Note: the PDK is modified. The flow below ran on ASAP7 with modified .lib files, in which the cells' delays, pin capacitances and power were randomly rescaled. The results are therefore not those of the original ASAP7. The other PDK files (.lef, .gds, wire RC) are unchanged.

[src/rtl/wb_serial_master.sv]
// -----------------------------------------------------------------------------
// wb_serial_master
//
// Wishbone classic master driven by a UART byte stream. A host sends
//   read : 0x01 A3 A2 A1 A0
//   write: 0x02 A3 A2 A1 A0 D3 D2 D1 D0      (all fields MSB first)
// and the block runs one 32-bit single Wishbone cycle. The response is
//   read : D3 D2 D1 D0 status
//   write: status
// where status is 0xAA on ack and 0xEE on err (or timeout).
//
// Optional feature: define WB_SERIAL_MASTER_TIMEOUT_EN to abort a bus cycle
// after timeout_cycles clocks without ack/err. When the macro is undefined,
// the bus phase waits forever and the timeout counter does not exist.
//
// Ports:
//   clk, reset            clock, asynchronous active-high reset
//   rx_data, rx_valid     received byte and its one-cycle strobe
//   tx_data, tx_valid     response byte, held until tx_ready accepts it
//   tx_ready              transmitter ready
//   wb_*                  Wishbone classic master port (sel fixed at 4'hF)
//   busy                  high whenever the FSM is not idle
// -----------------------------------------------------------------------------
module wb_serial_master #(
   parameter int timeout_cycles = 255   // legal range 1..65535
) (
   input  logic        clk,
   input  logic        reset,
   input  logic [7:0]  rx_data,
   input  logic        rx_valid,
   output logic [7:0]  tx_data,
   output logic        tx_valid,
   input  logic        tx_ready,
   output logic [31:0] wb_adr_o,
   output logic [31:0] wb_dat_o,
   input  logic [31:0] wb_dat_i,
   output logic [3:0]  wb_sel_o,
   output logic        wb_we_o,
   output logic        wb_cyc_o,
   output logic        wb_stb_o,
   input  logic        wb_ack_i,
   input  logic        wb_err_i,
   output logic        busy
);

   typedef enum logic [2:0] {
      IDLE  = 3'd0,
      ADDR  = 3'd1,
      WDATA = 3'd2,
      BUS   = 3'd3,
      RESP  = 3'd4
   } state_t;

   localparam logic [7:0] CMD_READ   = 8'h01;
   localparam logic [7:0] CMD_WRITE  = 8'h02;
   localparam logic [7:0] STATUS_OK  = 8'hAA;
   localparam logic [7:0] STATUS_ERR = 8'hEE;

   state_t      state_reg;
   logic [2:0]  byte_cnt_reg;   // field byte index in ADDR/WDATA, response index in RESP
   logic [31:0] adr_reg;
   logic [31:0] dat_reg;
   logic        we_reg;
   logic        cyc_reg;
   logic [7:0]  status_reg;
   logic [7:0]  tx_data_reg;
   logic        tx_valid_reg;

   logic        bus_done;       // bus phase ends this cycle
   logic        bus_fail;       // ...and ends with error status
   logic [31:0] cap_data;       // data register value after the bus phase
   logic [7:0]  status_next;
   logic [2:0]  resp_idx_next;
   logic [7:0]  resp_byte_next;

`ifdef WB_SERIAL_MASTER_TIMEOUT_EN
   localparam logic [15:0] TIMEOUT_LIMIT = 16'(timeout_cycles);
   logic [15:0] timeout_cnt_reg;
   logic        timeout_hit;
   // Counter holds the number of BUS cycles already completed; the cycle in
   // which it would reach the limit is the last one with cyc/stb high.
   assign timeout_hit = ((timeout_cnt_reg + 16'd1) == TIMEOUT_LIMIT);
`endif

   // Completion decode: err beats ack, and any ack/err beats the timeout.
   always_comb begin
      bus_done = wb_ack_i | wb_err_i;
      bus_fail = wb_err_i;
`ifdef WB_SERIAL_MASTER_TIMEOUT_EN
      if (timeout_hit && !wb_ack_i && !wb_err_i) begin
         bus_done = 1'b1;
         bus_fail = 1'b1;
      end
`endif
      if (bus_fail)
         cap_data = 32'h0;
      else if (we_reg)
         cap_data = dat_reg;
      else
         cap_data = wb_dat_i;
      status_next = bus_fail ? STATUS_ERR : STATUS_OK;
   end

   // Next response byte: indices 0..3 walk the data MSB first, 4 is status.
   always_comb begin
      resp_idx_next = byte_cnt_reg + 3'd1;
      case (resp_idx_next)
         3'd0:    resp_byte_next = dat_reg[31:24];
         3'd1:    resp_byte_next = dat_reg[23:16];
         3'd2:    resp_byte_next = dat_reg[15:8];
         3'd3:    resp_byte_next = dat_reg[7:0];
         default: resp_byte_next = status_reg;
      endcase
   end

   always_ff @(posedge clk or posedge reset) begin
      if (reset) begin
         state_reg    <= IDLE;
         byte_cnt_reg <= 3'd0;
         adr_reg      <= 32'h0;
         dat_reg      <= 32'h0;
         we_reg       <= 1'b0;
         cyc_reg      <= 1'b0;
         status_reg   <= 8'h0;
         tx_data_reg  <= 8'h0;
         tx_valid_reg <= 1'b0;
`ifdef WB_SERIAL_MASTER_TIMEOUT_EN
         timeout_cnt_reg <= 16'h0;
`endif
      end else begin
`ifdef WB_SERIAL_MASTER_TIMEOUT_EN
         // Held at zero outside BUS, so it is clear on every BUS entry.
         timeout_cnt_reg <= 16'h0;
`endif
         case (state_reg)
            IDLE: begin
               if (rx_valid && (rx_data == CMD_READ || rx_data == CMD_WRITE)) begin
                  we_reg       <= rx_data[1];
                  byte_cnt_reg <= 3'd0;
                  state_reg    <= ADDR;
               end
            end

            ADDR: begin
               if (rx_valid) begin
                  adr_reg <= {adr_reg[23:0], rx_data};
                  if (byte_cnt_reg == 3'd3) begin
                     byte_cnt_reg <= 3'd0;
                     if (we_reg) begin
                        state_reg <= WDATA;
                     end else begin
                        state_reg <= BUS;
                        cyc_reg   <= 1'b1;
                     end
                  end else begin
                     byte_cnt_reg <= byte_cnt_reg + 3'd1;
                  end
               end
            end

            WDATA: begin
               if (rx_valid) begin
                  dat_reg <= {dat_reg[23:0], rx_data};
                  if (byte_cnt_reg == 3'd3) begin
                     byte_cnt_reg <= 3'd0;
                     state_reg    <= BUS;
                     cyc_reg      <= 1'b1;
                  end else begin
                     byte_cnt_reg <= byte_cnt_reg + 3'd1;
                  end
               end
            end

            BUS: begin
`ifdef WB_SERIAL_MASTER_TIMEOUT_EN
               timeout_cnt_reg <= timeout_cnt_reg + 16'd1;
`endif
               if (bus_done) begin
                  cyc_reg      <= 1'b0;
                  status_reg   <= status_next;
                  dat_reg      <= cap_data;
                  tx_valid_reg <= 1'b1;
                  state_reg    <= RESP;
                  // A write answers with the status byte only, so it starts
                  // at the status index.
                  if (we_reg) begin
                     byte_cnt_reg <= 3'd4;
                     tx_data_reg  <= status_next;
                  end else begin
                     byte_cnt_reg <= 3'd0;
                     tx_data_reg  <= cap_data[31:24];
                  end
               end
            end

            RESP: begin
               // tx_valid is always high here, so tx_ready alone is the accept.
               if (tx_ready) begin
                  if (byte_cnt_reg == 3'd4) begin
                     tx_valid_reg <= 1'b0;
                     byte_cnt_reg <= 3'd0;
                     state_reg    <= IDLE;
                  end else begin
                     byte_cnt_reg <= resp_idx_next;
                     tx_data_reg  <= resp_byte_next;
                  end
               end
            end

            default: begin
               state_reg <= IDLE;
            end
         endcase
      end
   end

   assign tx_data  = tx_data_reg;
   assign tx_valid = tx_valid_reg;
   assign wb_adr_o = adr_reg;
   assign wb_dat_o = dat_reg;
   assign wb_sel_o = 4'hF;
   assign wb_we_o  = we_reg;
   assign wb_cyc_o = cyc_reg;
   assign wb_stb_o = cyc_reg;
   assign busy     = (state_reg != IDLE);

endmodule

[config.mk]
export PLATFORM = asap7
export DESIGN_NAME = wb_serial_master
export DESIGN_NICKNAME = d
export VERILOG_FILES = /design/src/rtl/wb_serial_master.sv
export SDC_FILE = /design/constraint.sdc
export NUM_CORES = 1
export LEC_CHECK = 0
export ABC_AREA = 1
export ABC_CLOCK_PERIOD_IN_PS = 850
export BUFFER_PORTS_ARGS = -buffer_cell BUFx2_ASAP7_75t_R
export CAP_MARGIN = 40
export CORE_AREA = 2 2 15.2 15.4
export CORNER = TC
export CTS_BUF_LIST = BUFx8_ASAP7_75t_R
export CTS_CLUSTER_DIAMETER = 40
export DETAILED_ROUTE_END_ITERATION = 6
export DIE_AREA = 0 0 17.2 17.4
export PLACE_DENSITY_LB_ADDON = 0.05
export REMOVE_ABC_BUFFERS = 1
export SLEW_MARGIN = 20
export SYNTH_ARGS = -nofsm -noshare
export SYNTH_HDL_FRONTEND = slang
export SYNTH_SLANG_ARGS = --single-unit
export TC_NLDM_LIB_FILES = /design/modified/asap7sc7p5t_AO_RVT_TT_nldm_211120.lib /design/modified/asap7sc7p5t_INVBUF_RVT_TT_nldm_220122.lib /design/modified/asap7sc7p5t_OA_RVT_TT_nldm_211120.lib /design/modified/asap7sc7p5t_SIMPLE_RVT_TT_nldm_211120.lib /design/modified/asap7sc7p5t_SEQ_RVT_TT_nldm_220123.lib
[constraint.sdc]
# times in ps, capacitances in fF
create_clock -name clk -period 850 [get_ports clk]
set_input_delay 0 -clock clk [delete_from_list [all_inputs] [get_ports clk]]
set_output_delay 0 -clock clk [all_outputs]
set_load 2 [all_outputs]
[asap7_excerpts/config.mk]
# Excerpt of asap7/config.mk
# The design's config.mk overrides what is set with ?=.
export DONT_USE_CELLS          = *x1p*_ASAP7* *xp*_ASAP7*
export DONT_USE_CELLS          += SDF* ICG*
export PLACE_DENSITY ?= 0.60
export MIN_ROUTING_LAYER       ?= M2
export MIN_CLK_ROUTING_LAYER   ?= M4
export MAX_ROUTING_LAYER       ?= M7
[asap7_excerpts/tech.lef]
# Excerpt of asap7/lef/asap7_tech_1x_201209.lef
LAYER M1
  TYPE ROUTING ;
  DIRECTION VERTICAL ;
  PITCH 0.036 ;
  WIDTH 0.018 ;
END M1
LAYER M2
  TYPE ROUTING ;
  DIRECTION HORIZONTAL ;
  WIDTH 0.018 ;
  PITCH 0.045 0.036 ;
END M2
LAYER M3
  TYPE ROUTING ;
  DIRECTION VERTICAL ;
  PITCH 0.036 ;
  WIDTH 0.018 ;
END M3
LAYER M4
  TYPE ROUTING ;
  DIRECTION HORIZONTAL ;
  PITCH 0.048 ;
  WIDTH 0.024 ;
END M4
LAYER M5
  TYPE ROUTING ;
  DIRECTION VERTICAL ;
  PITCH 0.048 ;
  WIDTH 0.024 ;
END M5
LAYER M6
  TYPE ROUTING ;
  DIRECTION HORIZONTAL ;
  PITCH 0.064 ;
  WIDTH 0.032 ;
END M6
LAYER M7
  TYPE ROUTING ;
  DIRECTION VERTICAL ;
  PITCH 0.064 ;
  WIDTH 0.032 ;
  TYPE ROUTING ;
  DIRECTION VERTICAL ;
END M7
# Excerpt of asap7/lef/asap7sc7p5t_28_R_1x_220121a.lef
SITE asap7sc7p5t
  CLASS CORE ;
  SIZE 0.054 BY 0.270 ;
END asap7sc7p5t
[asap7_excerpts/setRC.tcl]
# Excerpt of asap7/setRC.tcl
# kohm/um and fF/um, for estimates until the routed wires are extracted.
set_layer_rc -layer M2 -resistance 4.62311E-02 -capacitance 1.84542E-01
set_layer_rc -layer M3 -resistance 3.63251E-02 -capacitance 1.53955E-01
set_layer_rc -layer M4 -resistance 2.03083E-02 -capacitance 1.89434E-01
set_layer_rc -layer M5 -resistance 1.93005E-02 -capacitance 1.71593E-01
set_layer_rc -layer M6 -resistance 1.18619E-02 -capacitance 1.76146E-01
set_layer_rc -layer M7 -resistance 1.25311E-02 -capacitance 1.47030E-01
set_wire_rc -signal -resistance 3.23151E-02 -capacitance 1.73323E-01
set_wire_rc -clock -resistance 5.13971E-02 -capacitance 1.44549E-01
[asap7_excerpts/modified/cells.lib]
/* modified .lib: these are not the original PDK's values */
/* Excerpt of the modified library that the flow read. It holds, for a selection of cell families,
   the type with the most instances after synthesis of run 1. It also covers part of the worst setup
   path after layout of run 1. Delay tables are given for some arcs of that path, cut to the rows
   and columns near its slews and loads. Where several tables fit an arc's edges, the slowest sets
   its delay; tables that set no delay on this path are left out. Further tables are examples, with
   their first few index points only. All files have the units and conditions of the first.
   Everything else is left out. */
/* /design/modified/asap7sc7p5t_AO_RVT_TT_nldm_211120.lib (modified) */
library (asap7sc7p5t_AO_RVT_TT_nldm_211120) {
  delay_model : table_lookup;
  capacitive_load_unit (1,ff);
  leakage_power_unit : "1pW";
  time_unit : "1ps";
  voltage_unit : "1V";
  input_threshold_pct_fall : 50;
  input_threshold_pct_rise : 50;
  nom_voltage : 0.7;
  output_threshold_pct_fall : 50;
  output_threshold_pct_rise : 50;
  slew_lower_threshold_pct_fall : 10;
  slew_lower_threshold_pct_rise : 10;
  slew_upper_threshold_pct_fall : 90;
  slew_upper_threshold_pct_rise : 90;
  lu_table_template (delay_template_7x7_x1) {
    variable_1 : input_net_transition;
    variable_2 : total_output_net_capacitance;
  }
  power_lut_template (power_template_7x7_x1) {
    variable_1 : input_transition_time;
    variable_2 : total_output_net_capacitance;
  }
  cell (AO21x1_ASAP7_75t_R) {
    area : 0.08748;
    leakage_power () {
      value : 202.626;
    }
    pin (Y) {
      direction : output;
      function : "(A1 * A2) + (B)";
      internal_power () {
        related_pin : "B";
        when : "(!A1 * !A2)";
        rise_power (power_template_7x7_x1) {
          index_1 ("5, 10");
          index_2 ("0.72, 1.44");
          values ( \
            "0.0636754, 0.0662294", \
            "0.0610546, 0.0634643" \
          );
        }
      }
    }
    pin (A1) {
      direction : input;
      capacitance : 0.767314;
    }
    pin (A2) {
      direction : input;
      capacitance : 0.786628;
    }
    pin (B) {
      direction : input;
      capacitance : 0.787617;
    }
  }
  cell (AOI21x1_ASAP7_75t_R) {
    area : 0.11664;
    pin (Y) {
      direction : output;
      function : "(!A1 * !B) + (!A2 * !B)";
      timing () {
        related_pin : "B";
        timing_sense : negative_unate;
        timing_type : combinational;
        when : "(A1 * !A2)";
        cell_fall (delay_template_7x7_x1) {
          index_1 ("40, 80");
          index_2 ("0.36, 0.72");
          values ( \
            "14.5583, 17.035", \
            "19.1753, 22.5503" \
          );
        }
      }
    }
    pin (A1) {
      direction : input;
      capacitance : 1.53528;
    }
    pin (A2) {
      direction : input;
      capacitance : 1.32934;
    }
    pin (B) {
      direction : input;
      capacitance : 1.56543;
    }
  }
}
/* /design/modified/asap7sc7p5t_INVBUF_RVT_TT_nldm_220122.lib (modified) */
library (asap7sc7p5t_INVBUF_RVT_TT_nldm_211120) {
  lu_table_template (delay_template_7x7_x1) {
    variable_1 : input_net_transition;
    variable_2 : total_output_net_capacitance;
  }
  cell (BUFx24_ASAP7_75t_R) {
    area : 0.4374;
    pin (Y) {
      direction : output;
      function : "A";
      timing () {
        related_pin : "A";
        timing_sense : positive_unate;
        timing_type : combinational;
        cell_fall (delay_template_7x7_x1) {
          index_1 ("40, 80, 160");
          index_2 ("23.04, 46.08, 92.16");
          values ( \
            "64.6136, 72.9082, 87.2912", \
            "83.1157, 91.7176, 106.279", \
            "109.106, 118.355, 133.551" \
          );
        }
      }
    }
    pin (A) {
      direction : input;
      capacitance : 2.27975;
    }
  }
  cell (BUFx2_ASAP7_75t_R) {
    area : 0.0729;
    leakage_power () {
      value : 219.646;
    }
    pin (Y) {
      direction : output;
      function : "A";
    }
    pin (A) {
      direction : input;
      capacitance : 0.518251;
    }
  }
  cell (INVx1_ASAP7_75t_R) {
    area : 0.04374;
    leakage_power () {
      value : 80.3193;
    }
    pin (Y) {
      direction : output;
      function : "!A";
      timing () {
        related_pin : "A";
        timing_sense : negative_unate;
        timing_type : combinational;
        cell_rise (delay_template_7x7_x1) {
          index_1 ("40, 80");
          index_2 ("5.76, 11.52");
          values ( \
            "61.9409, 96.8952", \
            "84.1954, 120.827" \
          );
        }
      }
    }
    pin (A) {
      direction : input;
      capacitance : 0.886497;
    }
  }
}
/* /design/modified/asap7sc7p5t_OA_RVT_TT_nldm_211120.lib (modified) */
library (asap7sc7p5t_OA_RVT_TT_nldm_211120) {
  lu_table_template (delay_template_7x7_x1) {
    variable_1 : input_net_transition;
    variable_2 : total_output_net_capacitance;
  }
  cell (OA21x2_ASAP7_75t_R) {
    area : 0.10206;
    leakage_power () {
      value : 248.951;
    }
    pin (Y) {
      direction : output;
      function : "(A1 * B) + (A2 * B)";
    }
    pin (A1) {
      direction : input;
      capacitance : 0.687808;
    }
    pin (A2) {
      direction : input;
      capacitance : 0.725265;
    }
    pin (B) {
      direction : input;
      capacitance : 0.710091;
    }
  }
  cell (OAI21x1_ASAP7_75t_R) {
    area : 0.11664;
    pin (Y) {
      direction : output;
      function : "(!A1 * !A2) + (!B)";
      timing () {
        related_pin : "A2";
        timing_sense : negative_unate;
        timing_type : combinational;
        cell_fall (delay_template_7x7_x1) {
          index_1 ("40, 80, 160, 320");
          index_2 ("0.72, 1.44");
          values ( \
            "19.9682, 24.049", \
            "25.422, 30.8832", \
            "32.1901, 39.4778", \
            "40.074, 50.1361" \
          );
        }
      }
    }
    pin (A1) {
      direction : input;
      capacitance : 1.37938;
    }
    pin (A2) {
      direction : input;
      capacitance : 1.1811;
    }
    pin (B) {
      direction : input;
      capacitance : 1.55086;
    }
  }
}
/* /design/modified/asap7sc7p5t_SIMPLE_RVT_TT_nldm_211120.lib (modified) */
library (asap7sc7p5t_SIMPLE_RVT_TT_nldm_211120) {
  lu_table_template (delay_template_7x7_x1) {
    variable_1 : input_net_transition;
    variable_2 : total_output_net_capacitance;
  }
  power_lut_template (power_template_7x7_x1) {
    variable_1 : input_transition_time;
    variable_2 : total_output_net_capacitance;
  }
  cell (AND2x2_ASAP7_75t_R) {
    area : 0.08748;
    leakage_power () {
      value : 334.023;
    }
    pin (Y) {
      direction : output;
      function : "(A * B)";
      timing () {
        related_pin : "A";
        timing_sense : positive_unate;
        timing_type : combinational;
        cell_rise (delay_template_7x7_x1) {
          index_1 ("5, 10, 20");
          index_2 ("1.44, 2.88, 5.76");
          values ( \
            "27.8627, 33.0005, 41.9271", \
            "29.5995, 34.7218, 43.6827", \
            "32.9096, 38.0232, 46.9612" \
          );
        }
      }
    }
    pin (A) {
      direction : input;
      capacitance : 0.536492;
    }
    pin (B) {
      direction : input;
      capacitance : 0.584217;
    }
  }
  cell (NAND2x1_ASAP7_75t_R) {
    area : 0.08748;
    leakage_power () {
      value : 109.483;
    }
    pin (Y) {
      direction : output;
      function : "(!A) + (!B)";
      timing () {
        related_pin : "B";
        timing_sense : negative_unate;
        timing_type : combinational;
        cell_rise (delay_template_7x7_x1) {
          index_1 ("40, 80, 160");
          index_2 ("1.44, 2.88");
          values ( \
            "31.9675, 42.4384", \
            "43.589, 57.7741", \
            "60.0538, 79.5518" \
          );
        }
      }
    }
    pin (A) {
      direction : input;
      capacitance : 0.990183;
    }
    pin (B) {
      direction : input;
      capacitance : 0.990331;
    }
  }
  cell (NOR2x1_ASAP7_75t_R) {
    area : 0.08748;
    leakage_power () {
      value : 170.691;
    }
    pin (Y) {
      direction : output;
      function : "(!A * !B)";
      timing () {
        related_pin : "B";
        timing_sense : negative_unate;
        timing_type : combinational;
        cell_rise (delay_template_7x7_x1) {
          index_1 ("40, 80");
          index_2 ("1.44, 2.88, 5.76");
          values ( \
            "26.5381, 36.2188, 51.2815", \
            "34.2654, 47.191, 67.4294" \
          );
        }
      }
      internal_power () {
        related_pin : "B";
        rise_power (power_template_7x7_x1) {
          index_1 ("5, 10");
          index_2 ("0.72, 1.44, 2.88");
          values ( \
            "0.180184, 0.183715, 0.186253", \
            "0.174472, 0.179905, 0.181412" \
          );
        }
      }
    }
    pin (A) {
      direction : input;
      capacitance : 1.1816;
    }
    pin (B) {
      direction : input;
      capacitance : 1.20027;
    }
  }
  cell (OR4x1_ASAP7_75t_R) {
    area : 0.10206;
    leakage_power () {
      value : 161.665;
    }
    pin (Y) {
      direction : output;
      function : "(A) + (B) + (C) + (D)";
      timing () {
        related_pin : "A";
        timing_sense : positive_unate;
        timing_type : combinational;
        cell_rise (delay_template_7x7_x1) {
          index_1 ("5, 10");
          index_2 ("0.72, 1.44");
          values ( \
            "21.0545, 25.837", \
            "23.6986, 28.4585" \
          );
        }
      }
    }
    pin (A) {
      direction : input;
      capacitance : 0.57829;
    }
    pin (B) {
      direction : input;
      capacitance : 0.535299;
    }
    pin (C) {
      direction : input;
      capacitance : 0.531344;
    }
    pin (D) {
      direction : input;
      capacitance : 0.550215;
    }
  }
  cell (TIEHIx1_ASAP7_75t_R) {
    area : 0.04374;
    leakage_power () {
      value : 1.2188;
    }
    pin (H) {
      direction : output;
      function : "1";
    }
  }
  cell (XOR2x2_ASAP7_75t_R) {
    area : 0.16038;
    leakage_power () {
      value : 323.048;
    }
    pin (Y) {
      direction : output;
      function : "(A * !B) + (!A * B)";
      timing () {
        related_pin : "A";
        timing_sense : positive_unate;
        timing_type : combinational;
        when : "!B";
        cell_rise (delay_template_7x7_x1) {
          index_1 ("5, 10, 20");
          index_2 ("1.44, 2.88");
          values ( \
            "21.7255, 25.41", \
            "22.8632, 26.5452", \
            "24.9727, 28.6376" \
          );
        }
      }
    }
    pin (A) {
      direction : input;
      capacitance : 0.911629;
    }
    pin (B) {
      direction : input;
      capacitance : 0.962311;
    }
  }
}
/* /design/modified/asap7sc7p5t_SEQ_RVT_TT_nldm_220123.lib (modified) */
library (asap7sc7p5t_SEQ_RVT_TT_nldm_220123) {
  lu_table_template (delay_template_7x7) {
    variable_1 : input_net_transition;
    variable_2 : total_output_net_capacitance;
  }
  power_lut_template (passive_power_template_7x1) {
    variable_1 : input_transition_time;
  }
  cell (DFFASRHQNx1_ASAP7_75t_R) {
    area : 0.37908;
    leakage_power () {
      value : 724.273;
    }
    pin (QN) {
      direction : output;
      function : "IQN";
      timing () {
        related_pin : "CLK";
        timing_sense : non_unate;
        timing_type : rising_edge;
        cell_rise (delay_template_7x7) {
          index_1 ("10, 20, 40");
          index_2 ("5.76, 11.52");
          values ( \
            "118.832, 154.522", \
            "123.77, 159.489", \
            "131.969, 167.653" \
          );
        }
      }
    }
    pin (CLK) {
      direction : input;
      capacitance : 0.481415;
      internal_power () {
        when : "(!D * !RESETN * !SETN * !QN)";
        rise_power (passive_power_template_7x1) {
          index_1 ("5, 10");
          values ( \
            "0.234972, 0.232415" \
          );
        }
      }
    }
    pin (D) {
      direction : input;
      capacitance : 0.584146;
    }
    pin (RESETN) {
      direction : input;
      capacitance : 0.769382;
    }
    pin (SETN) {
      direction : input;
      capacitance : 1.12263;
    }
    ff (IQN,IQNN) {
      clear : "!SETN";
      clocked_on : "CLK";
      next_state : "!D";
      preset : "!RESETN";
    }
  }
}
The following results are with the modified .lib, not the original.
=== Word-level counts from Yosys, hierarchy flattened ===
Cells that the tools add are included.

* Input bits: 46
* Output and inout bits: 81
* Register bits after elaboration: 89
* Word-level logic and storage cells: 96

* Add/sub/neg operators: 1
* Mux-type cells: 41
* Reductions and logical operators: 20
* Bitwise logic cells: 1
* Eq/ne operators: 23

{| class="wikitable"
|+ Operator list
! cell !! number
|-
| $mux W32 || 4
|-
| $pmux W32 S2 || 1
|-
| $mux W3 || 15
|-
| $mux W8 || 4
|-
| $pmux W8 S4 || 1
|-
| $ne A2 B2 Y1 const B || 10
|-
| $pmux W8 S2 || 1
|-
| $eq A3 B2 Y1 const B || 5
|-
| $pmux W3 S5 || 1
|-
| $pmux W3 S4 || 1
|-
| $reduce_and A4 Y1 || 3
|-
| $mux W1 || 10
|-
| $eq A8 B1 Y1 const B || 1
|-
| $eq A8 B2 Y1 const B || 1
|-
| $reduce_and A8 Y1 || 1
|-
| $mux W7 || 1
|-
| $reduce_and A7 Y1 || 1
|-
| $eq A3 B1 Y1 const B || 2
|-
| $eq A3 B3 Y1 const B || 2
|-
| $logic_not A3 Y1 || 2
|-
| $reduce_and A2 Y1 || 3
|-
| $reduce_bool A3 Y1 || 2
|-
| $reduce_and A5 Y1 || 1
|-
| $reduce_bool A2 Y1 || 2
|-
| other kinds (11) || 11
|}

=== Longest topological paths before layout ===
Gate-level depths: netlist of run 1.

* Depth in word-level cells: 6
* Gate-level depth with buffers: 9
* Gate-level depth less buffers: 7

=== Worst setup path before layout of run 1 ===
OpenSTA, ideal clock, no wires.

* Path kind: register to register
* From: register state_reg[0]
* To: register tx_data_reg[1] (netlist: tx_data[1])
* Path buffers: 2
* Library setup time: 38.5 ps
* Data arrival time: 477.5 ps
* Path slack: 334.0 ps
* Cell stages (with the launch flop): 10
* Period minus slack after synthesis: 516.0 ps
* Data required time: 811.5 ps
* Path through: DFFASRHQNx1 > BUFx3 > NOR2x2 > NAND2x2 > INVx1 > NOR2x1 > INVx2 > BUFx3 > NAND3x1 > OAI21x1

* Longest elaborated chain between the ends: 3
* Elaborated cells between the ends (all ways): 8
* Those cells by class: 5 x eq/ne; 1 x mux; 2 x reduce/logical

{| class="wikitable"
|+ Ends and longest elaborated chain
! element !! line !! source
|-
| start: declaration || 59 || <nowiki>state_t state_reg;</nowiki>
|-
| start signal: assignment || 118 || <nowiki>state_reg <= IDLE;</nowiki>
|-
| start signal: assignment || 140 || <nowiki>state_reg <= ADDR;</nowiki>
|-
| start signal: assignment || 150 || <nowiki>state_reg <= WDATA;</nowiki>
|-
| $eq A3 B3 Y1 or $eq A3 B2 Y1 (tied branches) || 135 || <nowiki>case (state_reg)</nowiki>
|-
| $ne A2 B2 Y1 (no source line) or $reduce_bool A2 Y1 (tied branches) || -- ||
|-
| $reduce_and A4 Y1 (no source line) || -- ||
|-
| end signal: assignment || 188 || <nowiki>tx_data_reg <= status_next;</nowiki>
|-
| end signal: assignment || 191 || <nowiki>tx_data_reg <= cap_data[31:24];</nowiki>
|-
| end signal: assignment || 205 || <nowiki>tx_data_reg <= resp_byte_next;</nowiki>
|-
| end: declaration || 66 || <nowiki>logic [7:0] tx_data_reg;</nowiki>
|}

Several ways; a longest one is shown, not always the timed one.
A chain may end at the register's enable or synchronous reset.

=== Final worst setup path of run 1 ===
* From: register state_reg[1]
* To: register dat_reg[1] (netlist: wb_dat_o[1])

* Longest elaborated chain between the ends: 3
* Elaborated cells between the ends (all ways): 8
* Those cells by class: 5 x eq/ne; 1 x mux; 2 x reduce/logical

{| class="wikitable"
|+ Ends and longest elaborated chain
! element !! line !! source
|-
| $eq A3 B2 Y1 || 135 ||
|-
| $ne A3 B3 Y1 (no source line) (tied with other cells) || -- ||
|-
| $reduce_and A4 Y1 (no source line) || -- ||
|-
| end signal: assignment || 163 || <nowiki>dat_reg <= {dat_reg[23:0], rx_data};</nowiki>
|-
| end signal: assignment || 181 || <nowiki>dat_reg <= cap_data;</nowiki>
|-
| end: declaration || 62 || <nowiki>logic [31:0] dat_reg;</nowiki>
|}

Several ways; a longest one is shown, not always the timed one.

=== Cells and area after synthesis of run 1, for the excerpt's cell types ===
{| class="wikitable"
|+ Cells by type
! cell !! number !! area (µm²)
|-
| AO21x1 || 96 || 8.398
|-
| NOR2x1 || 95 || 8.311
|-
| INVx1 || 95 || 4.155
|-
| DFFASRHQNx1 || 83 || 31.464
|-
| NAND2x1 || 45 || 3.937
|-
| OA21x2 || 42 || 4.287
|-
| AOI21x1 || 31 || 3.616
|-
| BUFx2 || 30 || 2.187
|-
| OAI21x1 || 15 || 1.750
|-
| AND2x2 || 12 || 1.050
|-
| XOR2x2 || 2 || 0.321
|-
| OR4x1 || 1 || 0.102
|-
| TIEHIx1 || 1 || 0.044
|-
| other types (12) || 51 || 6.969
|-
| total || 599 || 76.589
|}

=== Worst setup path after layout of run 1, arc by arc ===
Loads are pin plus wire capacitance. Wire resistance can move a delay away from a plain table lookup.

* Path kind: register to register
* Launch clock arrival: 93.0 ps

{| class="wikitable"
|+ Arc by arc
! cell !! timing arc !! edges !! wire delay to the input (ps) !! input slew (ps) !! fanout !! load capacitance (fF) !! arc delay (ps)
|-
| DFFASRHQNx1 || CLK->QN || rise->rise || 0.0 || 28.6 || 7 || 8.95 || 146.6
|-
| INVx1 || A->Y || rise->fall || 0.4 || 137.1 || 2 || 2.76 || 62.2
|-
| NAND2x1 || B->Y || fall->rise || 0.1 || 73.7 || 2 || 2.59 || 52.4
|-
| NOR2x1 || A->Y || rise->fall || 0.4 || 78.5 || 2 || 2.92 || 48.7
|-
| INVx1 || A->Y || fall->rise || 0.5 || 52.1 || 8 || 8.14 || 82.6
|-
| OAI21x1 || A2->Y || rise->fall || 0.9 || 126.6 || 1 || 1.21 || 33.8
|-
| BUFx6f || A->Y || fall->fall || 0.1 || 40.1 || 22 || 31.69 || 63.9
|-
| BUFx24 || A->Y || fall->fall || 16.6 || 89.4 || 28 || 38.37 || 87.5
|-
| NOR2x1 || B->Y || fall->rise || 14.8 || 65.9 || 1 || 1.75 || 34.0
|-
| AOI21x1 || B->Y || rise->fall || 0.2 || 42.5 || 1 || 0.70 || 17.2
|}

* Data arrival time: 756.1 ps
* Data required time: 934.7 ps
* Path slack: 178.6 ps

The following results are with the modified .lib, not the original.
==> flow_summary.ini, run 1 <==
[timing]
relSlewSlack_pct = 26.0
worst_pin_slew_ps = 237
fin_crit_ps = 671
post-route-period-util_pct = 79.0
setup_viol = 0
fin_skew_ps = 5.38
rsz0062_at_grt = no
fmax_mhz = 1490
slew_violations = 0
finalHoldViolations = 0

[floorplanning]
dieWidth_um = 17.2
rows = 49
die_h_um = 17.4
io_pins = 127
fp.coreArea_sq_um = 174
die-area_sq_um = 299
initial_core_util_pct = 44.1

[critical_path]
reg2reg_from = state_reg[1]
arrival_ps = 756
cp-end-kind = register
crit_path_max_fanout = 28
crit_start = state_reg[1]
start_kind = register
path_class = reg2reg
reg2reg_depth = 9
crit_required_ps = 935

[power_and_ir_drop]
seq_power_share_pct = 31.8
p_sw_mw = 0.389
power_density_nw_per_um2 = 7160
intPower_mw = 0.311
p_total_mw = 0.700
p_sw_share_pct = 55.6
clkPwrFrac_pct = 9.9
combPwrFrac_pct = 58.2
irDropWorstVdd_uv = 1640
leakagePower_nw = 124

[clock_tree]
post_cts.repair.setup_buffers = 0
cts_tree = built
clockBufferDepth = 2
cts_made_buffers = 9
h-tree-depth = 3
ctsHoldBuffers = 64
clk_latency_ps = 94
cts_sinks = 83
cts.reportedPaths.clkPinSlew_ps = 30
cts_root_buf = BUFx8

[place]
portBuffers = 122
gp_congestion = 0.551
post-dp-hpwl_um = 1450

[final_layout]
final_cell_mix = 185 x BUFx2, 96 x AO21x1, 95 x NOR2x1
area_growth_pct = 27.6
utilization_pct = 56.3
mostFrequentLayoutCell = BUFx2
final_nets = 900
drive_above_1_share_pct = 32.1
num_antenna_cells = 0

[grt]
grt_pass1_wl_um = 3030
grt-ovfl-total = 0
grt_max_degree = 52
grt_pass1_vias = 5701
grt_usage_pct = 7.84

[drt]
dr_wl_m3_um = 946
route.m4.wl_um = 182
avgRoutedWirePerCell_um = 2.02
viasPerCell = 6.34
dr.pass1.iters = 4
drc = 0
wl_m2_um = 711
vias = 6070
antenna_left = 0
drt_iter0_markers = 63
wl_um = 1930

[run_status]
status = finished clean

[logic_synthesis]
yosysWarnings = 1
yosysUniqueCellTypes = 25
synthesis.area_sq_um = 76.6
syn_area_per_cell_sq_um = 0.128
ys_ff_latch = 83
ys_seq_area_share_pct = 41.1
netlist_instances = 599

[hold_path]
whs_path_depth = 5
holdCritStartpoint = rx_data[2]
hp-class = in2reg

[flow_run]
drv_cap = 0
power by group through the flow:
stage	logic [mW]	clock network, mW	registers (mW)
after floorplan	0.327	0	0.221
after CTS	0.410	0.0703	0.223
after detailed placement	0.401	0	0.227
after global routing	0.433	0.0749	0.226
after global placement	0.397	0	0.225
final	0.408	0.0694	0.223
layer usage:
metal	vias up	part of all wire, %	GRT usage (%)
M1	2317	-	-
M2	3291	37	16.8
M3	377	49	16.3
M4	83	9.4	2.55
M5	2	4.6	2.46
M6	0	0	0
M7	-	0	0
cell usage after synthesis:
library cell,number,share of area (%)
BUFx3,6,0.69
OAI21x1,15,2.3
INVx2,2,0.15
AO22x1,3,0.51
OA21x2,42,5.6
OR4x1,1,0.13
TIEHIx1,1,0.057
AO21x1,96,11
NOR2x1,95,11
NOR3x1,6,1.3
NOR2x2,2,0.38
NAND3x1,18,3.8
AOI21x1,31,4.7
INVx1,95,5.4
BUFx2,30,2.9
AND3x1,6,0.69
AOI211x1,3,0.69
DFFASRHQNx1,83,41
NAND2x2,1,0.19
AOI22x1,1,0.19
BUFx6f,2,0.38
AND2x2,12,1.4
XNOR2x2,1,0.21
NAND2x1,45,5.1
XOR2x2,2,0.42
cells by family after synthesis:
| logic type | count (synthesis) | share of synthesized area, % |
|---|---|---|
| compound gates | 191 | 25.0 |
| simple gates | 186 | 23.8 |
| buf+inv | 135 | 9.50 |
| flops | 83 | 41.1 |
| xor+xnor | 3 | 0.628 |
| other cells | 1 | 0.0571 |
final timing paths:
| path | endpoint | slack [ps] |
|---|---|---|
| max | wb_dat_o[1] | 179 |
| min | wb_dat_o[2] | 5 |
| max reg2reg | wb_dat_o[1] | 179 |
| min reg2reg | wb_dat_o[14] | 89 |
| max in group asynchronous | wb_cyc_o | 739 |
| min in group asynchronous | wb_dat_o[19] | 24 |
metrics by stage:
stage / TNS (ps) / cell area (sq um) / hold slack (ps) / worst slack, ps / instances
floorplan: -2191 / 77.3 / 7.46 / -85.9 / 647
global placement: 0 / 90.3 / 45.0 / 221 / 875
detailed placement: 0 / 90.4 / 45.2 / 213 / 876
CTS: 0 / 97.3 / 1.06 / 205 / 956
global route: 0 / 97.7 / 3.25 / 170 / 957
finish: 0 / 97.7 / 4.51 / 179 / 957
area by class of cell:
type | count | area [sq um]
inverters | 97 | 4.33
fillers | 999 | 75.9
tie cells | 87 | 3.81
repair buffers | 196 | 15.4
clock inverters | 7 | 0.525
multi-input cells | 380 | 37.8
clock buffers | 9 | 1.57
well taps | 98 | 2.86
flip-flops and latches | 83 | 31.5
critical path, cell delays in order (launching register included):
cell and delay (ps):
DFFASRHQNx1 147, INVx1 62, NAND2x1 52, NOR2x1 49, INVx1 83, OAI21x1 34, BUFx6f 64, BUFx24 87
NOR2x1 34, AOI21x1 17
Note: power is estimated with default switching activity, not from simulation.
==> inputs of run 2 (changes only) <==
ABC_AREA = 0   (was 1)
ABC_CLOCK_PERIOD_IN_PS = 685   (was 850)
CORE_AREA = 2 2 14.9 15.1   (was 2 2 15.2 15.4)
DIE_AREA = 0 0 16.9 17.1   (was 0 0 17.2 17.4)
clock period = 685 ps   (was 850 ps; I/O delays follow)
The following results are with the modified .lib, not the original.
==> flow_summary.ini, run 2 <==
[clock_tree]
cts_root_buf = BUFx8
cts_made_buffers = 9
h-tree-depth = 3
cts_sinks = 83
ctsResizeCount = 0
clk_latency_ps = 91
cts.reportedPaths.clkPinSlew_ps = 27
clockBufferDepth = 2
post_cts.repair.setup_buffers = 0
cts_tree = built

[critical_path]
path_class = reg2reg
cp_slowest_stage_delay_ps = 143
crit_path_max_fanout = 13
cp.depth = 6
crit_path_top_delay_cell = OR3x1
crit_chain = INVx2, OR3x1, BUFx3, AND2x2, OR3x1, OA21x2
crit_required_ps = 771
cp-end-kind = register
reg2reg_depth = 6
start_kind = register
critical_path.most_common_cell = OR3x1
crit_buf_inv = 2
cp_top_family = simple AND/OR/NAND/NOR gates
arrival_ps = 678

[logic_synthesis]
synth_flop_cell = DFFASRHQNx1
synth_top_area_cell = DFFASRHQNx1
netlist_instances = 552
yosysUniqueCellTypes = 39
synth_commonest_cells = 83 x DFFASRHQNx1, 83 x INVx1, 68 x OA21x2
yosysWarnings = 1
async_flop_share_pct = 100
syn_area_per_cell_sq_um = 0.132
synthTopCellsByArea = DFFASRHQNx1 43%, OA21x2 9.5%, NAND2x1 5.7%, INVx1 5.0%, OR3x1 4.9%
synthesis.area_sq_um = 73.1
yosysTopAreaCellShare_pct = 43.0
ys_ff_latch = 83
ys_seq_area_share_pct = 43.0

[timing]
setup_viol = 0
fin_crit_ps = 593
finalHoldViolations = 6
rsz0062_at_grt = no
fmax_mhz = 1690
holdWs_ps = -9.42
relSlewSlack_pct = 28.4
post-route-period-util_pct = 86.5
fin_skew_ps = 5.90
worst_pin_slew_ps = 229
slew_violations = 0

[drt]
drt_iter0_markers = 158
avgRoutedWirePerCell_um = 2.12
dr_wl_m3_um = 904
drc = 0
wl_m2_um = 716
viasPerCell = 6.60
antenna_left = 0
route.m4.wl_um = 205
dr.pass1.iters = 5
wl_um = 1900
vias = 5932

[flow_run]
drv_cap = 0

[grt]
grt_usage_pct = 7.80
grt_pass1_wl_um = 2900
grt_max_degree = 50
grt_pass1_vias = 5392
grt-ovfl-total = 0

[final_layout]
utilization_pct = 57.1
fillers = 923
final_cell_mix = 179 x BUFx2, 87 x TIEHIx1, 83 x INVx1, 83 x DFFASRHQNx1, 68 x OA21x2
mostFrequentLayoutCell = BUFx2
multi_input_area_sq_um = 34.2
num_antenna_cells = 0
drive_above_1_share_pct = 44.3
final_nets = 848
area_growth_pct = 26.9
ff_latch_area_sq_um = 31.5

[floorplanning]
die_h_um = 17.1
rows = 47
fp.coreArea_sq_um = 162
initial_core_util_pct = 45.0
io_pins = 127
die-area_sq_um = 289
dieWidth_um = 16.9

[place]
portBuffers = 122
post-dp-hpwl_um = 1420
gp_congestion = 0.564

[run_status]
violations = hold timing
status = finished, violations left

[hold_path]
hp-class = in2async

[power_and_ir_drop]
leakagePower_nw = 124
irDropWorstVdd_uv = 2070
p_total_mw = 0.804
power_density_nw_per_um2 = 8660
run 2: changes by cell type in the layout (fill, tap and decap cells not counted), sizes merged, moves of 21 or more:
| cell | previous run | this run |
|---|---|---|
| AO21 | 96 | 26 |
| OR3 | 0 | 42 |
| AND2 | 12 | 36 |
| AND3 | 6 | 27 |
| OA21 | 42 | 68 |
| NOR2 | 97 | 8 |
run 2: repair_timing:
action	CTS	global route
hold buffers	56	1
endpoints found under the setup margin	0	0
hold endpoints to repair	91	1
run 2: metal layers:
metal  part of all wire [%]  global-route usage (%)
M3                       48                    15.1
M6                        0                       0
M4                       11                    2.74
M7                        0                       0
M2                       38                    17.6
M5                      4.0                    2.60
run 2: kinds of logic (layout without fill, tap and decap cells):
kind of cell	count (synthesis)	in the layout	synth area share, %
buf+inv	128	295	10.2
compound gates	153	153	23.2
simple gates	183	183	22.6
other cells	1	87	0.0598
xor+xnor	4	4	0.877
flops	83	83	43.0
run 2: worst paths after layout:
kind / slack [ps] / start / to
max: 92 / state_reg[2] / wb_dat_o[16]
min: -9 / reset / wb_adr_o[26]
max reg2reg: 92 / state_reg[2] / wb_dat_o[16]
min reg2reg: 93 / tx_valid / tx_valid
max in group asynchronous: 490 / reset / byte_cnt_reg[0]
min in group clk: 4 / wb_dat_i[26] / tx_data[2]
run 2: final cells by class:
cell class	count	share of cell area, %
well taps	94	2.95
inverters	87	4.27
clock inverters	3	0.189
flip-flops and latches	83	33.9
multi-input cells	340	36.8
clock buffers	11	2.07
repair buffers	194	15.7
tie cells	87	4.10
run 2: tightest hold or removal path: stages:
cell	delay [ps]
BUFx2	24
BUFx2	29
BUFx2	36
INVx4	59
run 2: report_power, final:
| part | internal (mW) | total, mW | switching [mW] |
|---|---|---|---|
| combinational | 0.157 | 0.443 | 0.286 |
| sequential | 0.217 | 0.282 | 0.0650 |
| clock | 0.0288 | 0.0787 | 0.0499 |
run 2: stage by stage:
step / setup slack [ps] / area [sq um] / cells / setup TNS [ps]
final: 92.3 / 92.8 / 899 / 0
after global routing: 77.5 / 92.8 / 899 / 0
after global placement: 109 / 86.2 / 826 / 0
after floorplan: -75.9 / 73.4 / 597 / -2449
after CTS: 97.7 / 92.4 / 896 / 0
after detailed placement: 104 / 86.2 / 826 / 0
==> inputs of run 3 (changes only) <==
CORE_AREA = 1 1 13.9 14.1   (was 2 2 14.9 15.1)
DIE_AREA = 0 0 14.9 15.1   (was 0 0 16.9 17.1)
MAX_ROUTING_LAYER = M5   (was unset)
The following results are with the modified .lib, not the original.
==> flow_summary.ini, run 3 (same netlist as run 2, synthesis figures left out) <==
[run_status]
status = finished clean

[drt]
viasPerCell = 6.51
dr.pass1.iters = 4
drt_iter0_markers = 138
avgRoutedWirePerCell_um = 1.97
vias = 5896
antenna_left = 0
wl_um = 1790
drc = 0

[critical_path]
arrival_ps = 637
path_class = reg2reg
crit_required_ps = 758
cp-end-kind = register
crit_path_max_fanout = 16
start_kind = register

[grt]
grt_pass1_wl_um = 2820
grt_use_m3_pct = 19.8
grt_pass1_vias = 5695
grtUsagem4_pct = 2.04
grt_max_degree = 52
grt-ovfl-total = 0
grt_usage_pct = 12.8
grt_busiest_layer = M2
grtUsagem2_pct = 22.5

[timing]
fin_skew_ps = 5.28
holdWs_ps = 0.514
relSlewSlack_pct = 24.9
rsz0062_at_grt = no
worst_pin_slew_ps = 240
slew_violations = 0
finalHoldViolations = 0
fin_crit_ps = 563
timing.setup.tns_ps = 0
post-route-period-util_pct = 82.2
fmax_mhz = 1780
setup_viol = 0

[final_layout]
instances_no_fill = 905
area_growth_pct = 27.0
drive_above_1_share_pct = 44.4
num_antenna_cells = 0
final_nets = 850
final_cell_mix = 182 x BUFx2, 87 x TIEHIx1, 85 x INVx1
mostFrequentLayoutCell = BUFx2

[floorplanning]
die_h_um = 15.1
io_pins = 127
rows = 48
fp.coreArea_sq_um = 167
die-area_sq_um = 225
initial_core_util_pct = 43.9
dieWidth_um = 14.9

[power_and_ir_drop]
irDropWorstVdd_uv = 1950
power_density_nw_per_um2 = 8640
leakagePower_nw = 123
p_total_mw = 0.803

[clock_tree]
ctsResizeCount = 0
cts_made_buffers = 9
cts_sinks = 83
h-tree-depth = 3
cts_tree = built
cts.reportedPaths.clkPinSlew_ps = 27
clk_latency_ps = 92
ctsHoldBuffers = 60
clockBufferDepth = 2
post_cts.repair.setup_buffers = 0
cts_root_buf = BUFx8

[place]
gp_congestion = 0.600
post-dp-hpwl_um = 1270
portBuffers = 122
place_inst = 829

[flow_run]
drv_cap = 0

[hold_path]
hp-class = in2async
-- run 3: final cells by class --
| class | instances | area (sq um) |
|---|---|---|
| Inverter | 87 | 3.97 |
| Clock inverter | 6 | 0.335 |
| Clock buffer | 10 | 1.75 |
| Sequential cell | 83 | 31.5 |
| Fill cell | 967 | 73.7 |
| Tap cell | 96 | 2.80 |
| Tie cell | 87 | 3.81 |
| Multi-Input combinational cell | 340 | 34.2 |
| Timing Repair Buffer | 196 | 14.6 |
-- run 3: power by group --
part | switching (mW) | leakage [nW] | internal [mW]
clock network | 0.0532 | 4.29 | 0.0268
logic | 0.287 | 79.8 | 0.157
registers | 0.0615 | 39.4 | 0.217
-- run 3: final timing paths --
kind | startpoint | depth (start not counted) | end | slack (ps)
max | state_reg[2] | 6 | tx_data[6] | 122
min | reset | 4 | wb_adr_o[26] | 0.5
max reg2reg | state_reg[2] | 6 | tx_data[6] | 122
min reg2reg | tx_valid | 1 | tx_valid | 90
max in group asynchronous | reset | 5 | wb_dat_o[25] | 476
min in group clk | rx_data[5] | 4 | wb_adr_o[5] | 3
-- run 3: routing by layer --
| layer | wire [um] | part of all wire [%] | up-vias |
|---|---|---|---|
| M5 | 72 | 4.0 | 0 |
| M2 | 732 | 41 | 3268 |
| M7 | 0 | 0 | - |
| M4 | 116 | 6.5 | 83 |
| M6 | 0 | 0 | 0 |
| M1 | - | - | 2234 |
| M3 | 866 | 48 | 311 |
-- run 3: critical path, cell delays in order, from the launching register on --
cell	delay [ps]
DFFASRHQNx1	161
INVx2	31
BUFx3	61
OA33x2	63
AO32x1	123
NAND2x1	74
OAI22x1	27
-- run 3: through the flow --
stage               setup WS, ps  area (sq um)  util, %
floorplan                  -75.9          73.4        -
global placement             138          86.4     51.9
detailed placement           130          86.4     51.9
CTS                          128          92.9     55.8
global route                 109          92.9     55.8
finish                       122          92.9     55.8
